`config.mk`:
```
export PLATFORM = ihp-sg13g2
export DESIGN_NAME = operand_gather4_flat
export DESIGN_NICKNAME = d
export VERILOG_FILES = /design/src/rtl/mlp_pkg.sv /design/src/rtl/operand_gather4_if.sv /design/src/rtl/operand_gather4.sv /design/src/flat_wrapper.sv
export SDC_FILE = /design/constraint.sdc
export NUM_CORES = 1
export LEC_CHECK = 0
export ABC_AREA = 1
export BUFFER_PORTS_ARGS = -buffer_cell sg13g2_buf_2
export CAP_MARGIN = 20
export CORE_AREA = 30 30 166 182
export CTS_CLUSTER_DIAMETER = 120
export DETAILED_ROUTE_END_ITERATION = 8
export DIE_AREA = 0 0 196 212
export PLACE_DENSITY_LB_ADDON = 0.05
export RECOVER_POWER = 25
export SLEW_MARGIN = 15
export SYNTH_ARGS = -nofsm -noshare
export SYNTH_HDL_FRONTEND = slang
export SYNTH_SLANG_ARGS = --single-unit
```
`constraint.sdc`:
```
create_clock -name clk -period 1.4 [get_ports clk]
set_clock_uncertainty 0.2 [all_clocks]
set_input_delay 0.21 -clock clk [delete_from_list [all_inputs] [get_ports clk]]
set_output_delay 0.21 -clock clk [all_outputs]
set_load 0.005 [all_outputs]
```
`src/rtl/mlp_pkg.sv`:
```
// Shared neuron-datapath types: signed-magnitude word, lane count and the
// gather FSM encoding, plus negative-zero canonicalisation.
package mlp_pkg;
   localparam int N     = 16;
   localparam int F     = 8;
   localparam int LANES = 4;

   typedef logic [N-1:0] sm_word_t;

   typedef enum logic {COLLECT = 1'b0, HOLD = 1'b1} gather_state_t;

   // -0 (sign set, zero magnitude) becomes +0; every other word passes unchanged
   function automatic sm_word_t sm_canon(input sm_word_t w);
      return (w == {1'b1, {(N-1){1'b0}}}) ? '0 : w;
   endfunction
endpackage

```
`src/rtl/operand_gather4_if.sv`:
```
// Word stream in, 4-lane operand group out, plus the gather FSM state for observation.
// valid/ready: a beat transfers on a rising edge where valid && ready; a raised
// valid holds its payload stable until that edge.
interface operand_gather4_if;
   import mlp_pkg::*;

   logic          s_valid;
   logic          s_ready;
   sm_word_t      s_data;
   logic          s_last;
   logic          m_valid;
   logic          m_ready;
   sm_word_t      m_a0;
   sm_word_t      m_a1;
   sm_word_t      m_a2;
   sm_word_t      m_a3;
   logic [2:0]    m_count;
   logic          m_last;
   gather_state_t dbg_state;

   modport slave (
      input  s_valid, s_data, s_last, m_ready,
      output s_ready, m_valid, m_a0, m_a1, m_a2, m_a3, m_count, m_last, dbg_state
   );

   modport master (
      output s_valid, s_data, s_last, m_ready,
      input  s_ready, m_valid, m_a0, m_a1, m_a2, m_a3, m_count, m_last, dbg_state
   );
endinterface

```
`src/rtl/operand_gather4.sv`:
```
// Packs a serial signed-magnitude word stream into zero-padded 4-lane groups
// for one adder-tree reduction each, with a collect stage and an output register.
module operand_gather4
   import mlp_pkg::*;
(
   input logic              clk,
   input logic              rst_n,
   operand_gather4_if.slave bus
);

   gather_state_t state_q, state_d;
   logic [1:0]    idx_q, idx_d;
   sm_word_t      c_q [0:LANES-1];
   sm_word_t      c_d [0:LANES-1];
   logic [2:0]    hcount_q, hcount_d;
   logic          hlast_q, hlast_d;
   logic          mv_q, mv_d;
   sm_word_t      ma_q [0:LANES-1];
   sm_word_t      ma_d [0:LANES-1];
   logic [2:0]    mcount_q, mcount_d;
   logic          mlast_q, mlast_d;

   sm_word_t      grp [0:LANES-1];
   logic [2:0]    grp_cnt;
   logic          grp_last;
   logic          load_out;
   logic          out_free;
   logic          complete;

   always_comb begin
      state_d  = state_q;
      idx_d    = idx_q;
      c_d      = c_q;
      hcount_d = hcount_q;
      hlast_d  = hlast_q;
      mv_d     = mv_q;
      ma_d     = ma_q;
      mcount_d = mcount_q;
      mlast_d  = mlast_q;
      grp      = c_q;
      grp_cnt  = hcount_q;
      grp_last = hlast_q;
      load_out = 1'b0;
      complete = 1'b0;
      out_free = !mv_q || bus.m_ready;

      if (mv_q && bus.m_ready) mv_d = 1'b0;

      case (state_q)
         COLLECT: begin
            if (bus.s_valid) begin
               // Lanes past the write index are padding and read as +0
               for (int j = 0; j < LANES; j++) begin
                  if (2'(j) == idx_q)     grp[j] = sm_canon(bus.s_data);
                  else if (2'(j) > idx_q) grp[j] = '0;
               end
               complete = (idx_q == 2'd3) || bus.s_last;
               if (complete) begin
                  c_d      = grp;
                  idx_d    = 2'd0;
                  grp_cnt  = 3'(idx_q) + 3'd1;
                  grp_last = bus.s_last;
                  hcount_d = grp_cnt;
                  hlast_d  = grp_last;
                  if (out_free) load_out = 1'b1;
                  else          state_d  = HOLD;
               end else begin
                  c_d[idx_q] = sm_canon(bus.s_data);
                  idx_d      = idx_q + 2'd1;
               end
            end
         end
         HOLD: begin
            if (out_free) begin
               load_out = 1'b1;
               state_d  = COLLECT;
            end
         end
         default: state_d = COLLECT;
      endcase

      if (load_out) begin
         mv_d     = 1'b1;
         ma_d     = grp;
         mcount_d = grp_cnt;
         mlast_d  = grp_last;
      end
   end

   always_ff @(posedge clk or negedge rst_n) begin
      if (!rst_n) begin
         state_q  <= COLLECT;
         idx_q    <= '0;
         c_q      <= '{default: '0};
         hcount_q <= '0;
         hlast_q  <= 1'b0;
         mv_q     <= 1'b0;
         ma_q     <= '{default: '0};
         mcount_q <= '0;
         mlast_q  <= 1'b0;
      end else begin
         state_q  <= state_d;
         idx_q    <= idx_d;
         c_q      <= c_d;
         hcount_q <= hcount_d;
         hlast_q  <= hlast_d;
         mv_q     <= mv_d;
         ma_q     <= ma_d;
         mcount_q <= mcount_d;
         mlast_q  <= mlast_d;
      end
   end

   // Ready depends only on registered state, so it never follows s_valid or m_ready
   assign bus.s_ready   = (state_q == COLLECT);
   assign bus.m_valid   = mv_q;
   assign bus.m_a0      = ma_q[0];
   assign bus.m_a1      = ma_q[1];
   assign bus.m_a2      = ma_q[2];
   assign bus.m_a3      = ma_q[3];
   assign bus.m_count   = mcount_q;
   assign bus.m_last    = mlast_q;
   assign bus.dbg_state = state_q;

endmodule

```
`src/flat_wrapper.sv`:
```
// flat-port wrapper written by rule: the top's interface ports become plain ports
module operand_gather4_flat import mlp_pkg::*;
  (clk, rst_n, bus_s_valid, bus_s_data, bus_s_last, bus_m_ready, bus_s_ready, bus_m_valid, bus_m_a0, bus_m_a1, bus_m_a2, bus_m_a3, bus_m_count, bus_m_last, bus_dbg_state);
  operand_gather4_if bus_i ();
  input logic clk;
  input logic rst_n;
  input wire logic [$bits(bus_i.s_valid)-1:0] bus_s_valid;
  input wire logic [$bits(bus_i.s_data)-1:0] bus_s_data;
  input wire logic [$bits(bus_i.s_last)-1:0] bus_s_last;
  input wire logic [$bits(bus_i.m_ready)-1:0] bus_m_ready;
  output wire logic [$bits(bus_i.s_ready)-1:0] bus_s_ready;
  output wire logic [$bits(bus_i.m_valid)-1:0] bus_m_valid;
  output wire logic [$bits(bus_i.m_a0)-1:0] bus_m_a0;
  output wire logic [$bits(bus_i.m_a1)-1:0] bus_m_a1;
  output wire logic [$bits(bus_i.m_a2)-1:0] bus_m_a2;
  output wire logic [$bits(bus_i.m_a3)-1:0] bus_m_a3;
  output wire logic [$bits(bus_i.m_count)-1:0] bus_m_count;
  output wire logic [$bits(bus_i.m_last)-1:0] bus_m_last;
  output wire logic [$bits(bus_i.dbg_state)-1:0] bus_dbg_state;
  assign bus_i.s_valid = bus_s_valid;
  assign bus_i.s_data = bus_s_data;
  assign bus_i.s_last = bus_s_last;
  assign bus_i.m_ready = bus_m_ready;
  assign bus_s_ready = bus_i.s_ready;
  assign bus_m_valid = bus_i.m_valid;
  assign bus_m_a0 = bus_i.m_a0;
  assign bus_m_a1 = bus_i.m_a1;
  assign bus_m_a2 = bus_i.m_a2;
  assign bus_m_a3 = bus_i.m_a3;
  assign bus_m_count = bus_i.m_count;
  assign bus_m_last = bus_i.m_last;
  assign bus_dbg_state = bus_i.dbg_state;
  operand_gather4 u_core (.clk(clk), .rst_n(rst_n), .bus(bus_i));
endmodule
```
==> results by group <==
Floorplanning
  • I/O pin count: 92
  • # rows: 40
  • Die outline width: 196 µm
  • Die Ht: 212 µm
  • Tapcells: 0
  • Die Area: 41600 µm²
  • Core Box Area: 20500 µm²
  • Starting Density: 0.551

Pwr
  • P_leak: 480 nW
  • Pwr/cell area: 1080 nW/µm²
  • Peak VDD IR: 15.3 mV

Global route
  • Largest net degree at the start of global routing: 17
  • Number of global-route vias before repair: 5509
  • First-pass GRT wire length: 37500 µm
  • GRT Total Usage: 0.0787
  • Total grt overflow: 0
  • Initial antenna violation count: 0

Synth
  • Synth Cell Area: 11300 µm²
  • Synth Area per Inst: 17.5 µm²
  • Sequential fraction of the synthesis area: 0.608
  • Area leader, netlist: dfrbpq_1
  • Post-Syn Nets: 665
  • Synth unique cells: 21
  • Yosys top cell area share: 0.608
  • Yosys warnings: 1
  • Seq cells post-synth: 140
  • Largest cells by area after synthesis: dfrbpq_1, nand2_1, o21ai_1
  • Cells after Synth: 644

Setup path
  • Worst R2R Start: u_core.bus.dbg_state$_DFF_PN0_
  • Worst setup SP type: flop
  • CP endpoint kind: flop
  • CP max FO: 6
  • Reg2reg end: u_core.bus.m_count[0]$_DFFE_PN0P_
  • Worst path arrival time: 1390 ps
  • Data required, critical path: 1440 ps
  • R2R setup slack: 50 ps
  • R2R cell count: 8
  • WS Path Type: flop to flop

Drt
  • Detailed router's first-iteration violation count: 317
  • Via density: 5.87
  • Drt first pass iters: 5
  • Final ANT Viol Nets: 0
  • DR WL/cell: 27.1 µm
  • Via count: 5322
  • # DRC: 0
  • WL final: 24500 µm

Final layout
  • Final Instance Area: 14600 µm²
  • Ant diodes: 0
  • Fillcell total: 938
  • Area occupied by multi-input gates: 3410 µm²
  • Commonest cells after routing, fill and taps aside: dfrbpq_1, buf_2, nand2_1, buf_1, inv_1
  • Post-synthesis to final-layout area growth: 29.9%
  • Most common cell after layout, fill and taps aside: dfrbpq_1
  • Fin nets: 918
  • Non-filler cells, final: 907
  • Register area: 6860 µm²
  • Layout cell share with drive strength beyond 1: 0.243
  • Finished Core Util: 0.716

Placement
  • Placed cell area: 12700 µm²
  • Inst Count DP: 823
  • GP Congestion: 0.529
  • PortBufs: 91
  • Detailed Place HPWL: 18600 µm

STA
  • Hold Fails Final Rpt: 0
  • Slew of the pin with the lowest slew margin: 237 ps
  • F_max: 743 MHz
  • Final setup violating endpoints: 0
  • Max-fanout violation count: 1
  • Period utilization: 0.961
  • Max_slew headroom: 0.905
  • Crit path time final: 1350 ps
  • Slew Viols, Final: 0
  • RSZ-0062 raised after global routing: yes

Clock network
  • CTS Buf Count: 49
  • Clk Tree Root Cell: buf_8
  • Worst-Skew Late Latency: 370 ps
  • H-tree depth: 5
  • CTS Buffer Depth: 3
  • Clock sink total: 140
  • CTS tree: built
  • Clock transition at the registers of the reported paths: 30 ps

Outcome
  • Failing checks: max-fanout violations
  • Run status: complete, but fails checks

Flow run
  • Max Cap Viol: 0

Worst hold path
  • Hold path cells: 5
  • Start point of the worst hold path: bus_s_last
  • Hold Path Class: primary input to flop
  • Worst Hold End: u_core.hcount_q[1]$_DFF_PN0_
[synth_stat cells]
master and n:
a21o_1 1, a21oi_1 41, a21oi_2 13, a22oi_1 47, buf_1 1, buf_2 12, buf_4 8, buf_8 15
dfrbpq_1 140, inv_1 72, inv_2 3, inv_4 3, nand2_1 112, nand2_2 3, nand2b_1 2, nand3_1 4
nand3b_1 1, nor2_1 74, nor2_2 8, nor2b_1 3, o21ai_1 81
[metal layers]
metal,global-route usage,vias to the layer above,routed length (µm)
Metal5,0,-,3
Metal4,0.00680,2,1050
Metal3,0.126,146,11000
Metal2,0.190,2429,12500
Metal1,-,2745,-
[what timing repair did]
item	in CTS	in global routing
hold buffers	19	0
gates resized for setup	0	21
endpoints found under the setup margin	0	70
hold endpoints to repair	55	0
setup buffers	0	4
[metrics by stage]
step                      worst slack, ps  setup TNS [ps]  power [mW]  hold slack, ps
after floorplan                       222               0        9.48            69.0
after global placement               12.5               0        10.8            74.2
after detailed placement             1.59               0        10.9            76.9
after CTS                           0.335               0        15.8            1.18
after global routing                -31.0           -79.7        16.4            8.48
final                                54.5               0        15.8            7.98
[how the worst max path moves through the flow]
stage / from / to / slack, ps / depth (start not counted)
after floorplan: u_core.idx_q[1]$_DFFE_PN0P_ / u_core.bus.m_a3[10]$_DFFE_PN0P_ / 220 / 9
after global placement: bus_s_valid / u_core.bus.m_count[0]$_DFFE_PN0P_ / 10 / 8
after detailed placement: bus_s_valid / u_core.bus.m_a3[5]$_DFFE_PN0P_ / 2 / 8
after CTS: u_core.bus.dbg_state$_DFF_PN0_ / u_core.bus.m_count[0]$_DFFE_PN0P_ / 0.3 / 8
after global routing: u_core.idx_q[1]$_DFFE_PN0P_ / u_core.bus.m_a1[5]$_DFFE_PN0P_ / -30 / 11
final: u_core.bus.dbg_state$_DFF_PN0_ / u_core.bus.m_count[0]$_DFFE_PN0P_ / 50 / 8
[logic make-up after synthesis]
| logic type | after synthesis | synth area share |
|---|---|---|
| AND/OR/NAND/NOR | 207 | 0.139 |
| AO/OA/AOI/OAI | 183 | 0.161 |
| flip-flops | 140 | 0.608 |
| buffers and inverters | 114 | 0.0916 |
[area by class of cell]
cell class | count | share of cell area
Clock buffer | 49 | 0.103
Clock inverter | 12 | 0.00446
Timing Repair Buffer | 238 | 0.161
Sequential cell | 140 | 0.468
Inverter | 78 | 0.0305
Multi-Input combinational cell | 390 | 0.233
[worst max-delay path, stage by stage (launching register included)]
cell and delay (ps):
dfrbpq_1 190, inv_4 30, nand2_2 110, buf_2 140
nor2_2 90, nand2_2 90, buf_1 90, a22oi_1 170
o21ai_1 100
[where the power goes]
part	switching, mW	internal (mW)	total, mW
Clock	1.45	3.41	4.86
Combinational	1.54	1.30	2.84
Sequential	0.479	7.59	8.07
[state kept, by name (all words and copies together), names as in the netlist]
name                  count
u_core.bus.m_a0          16
u_core.hcount_q           3
u_core.idx_q              2
u_core.bus.m_a1          16
u_core.bus.m_a3          16
u_core.bus.dbg_state      1
u_core.bus.m_count        3
u_core.bus.m_last         1
u_core.bus.m_a2          16
u_core.c_q               64
u_core.bus.m_valid        1
u_core.hlast_q            1
No activity file was read; power rests on OpenSTA's default activity.
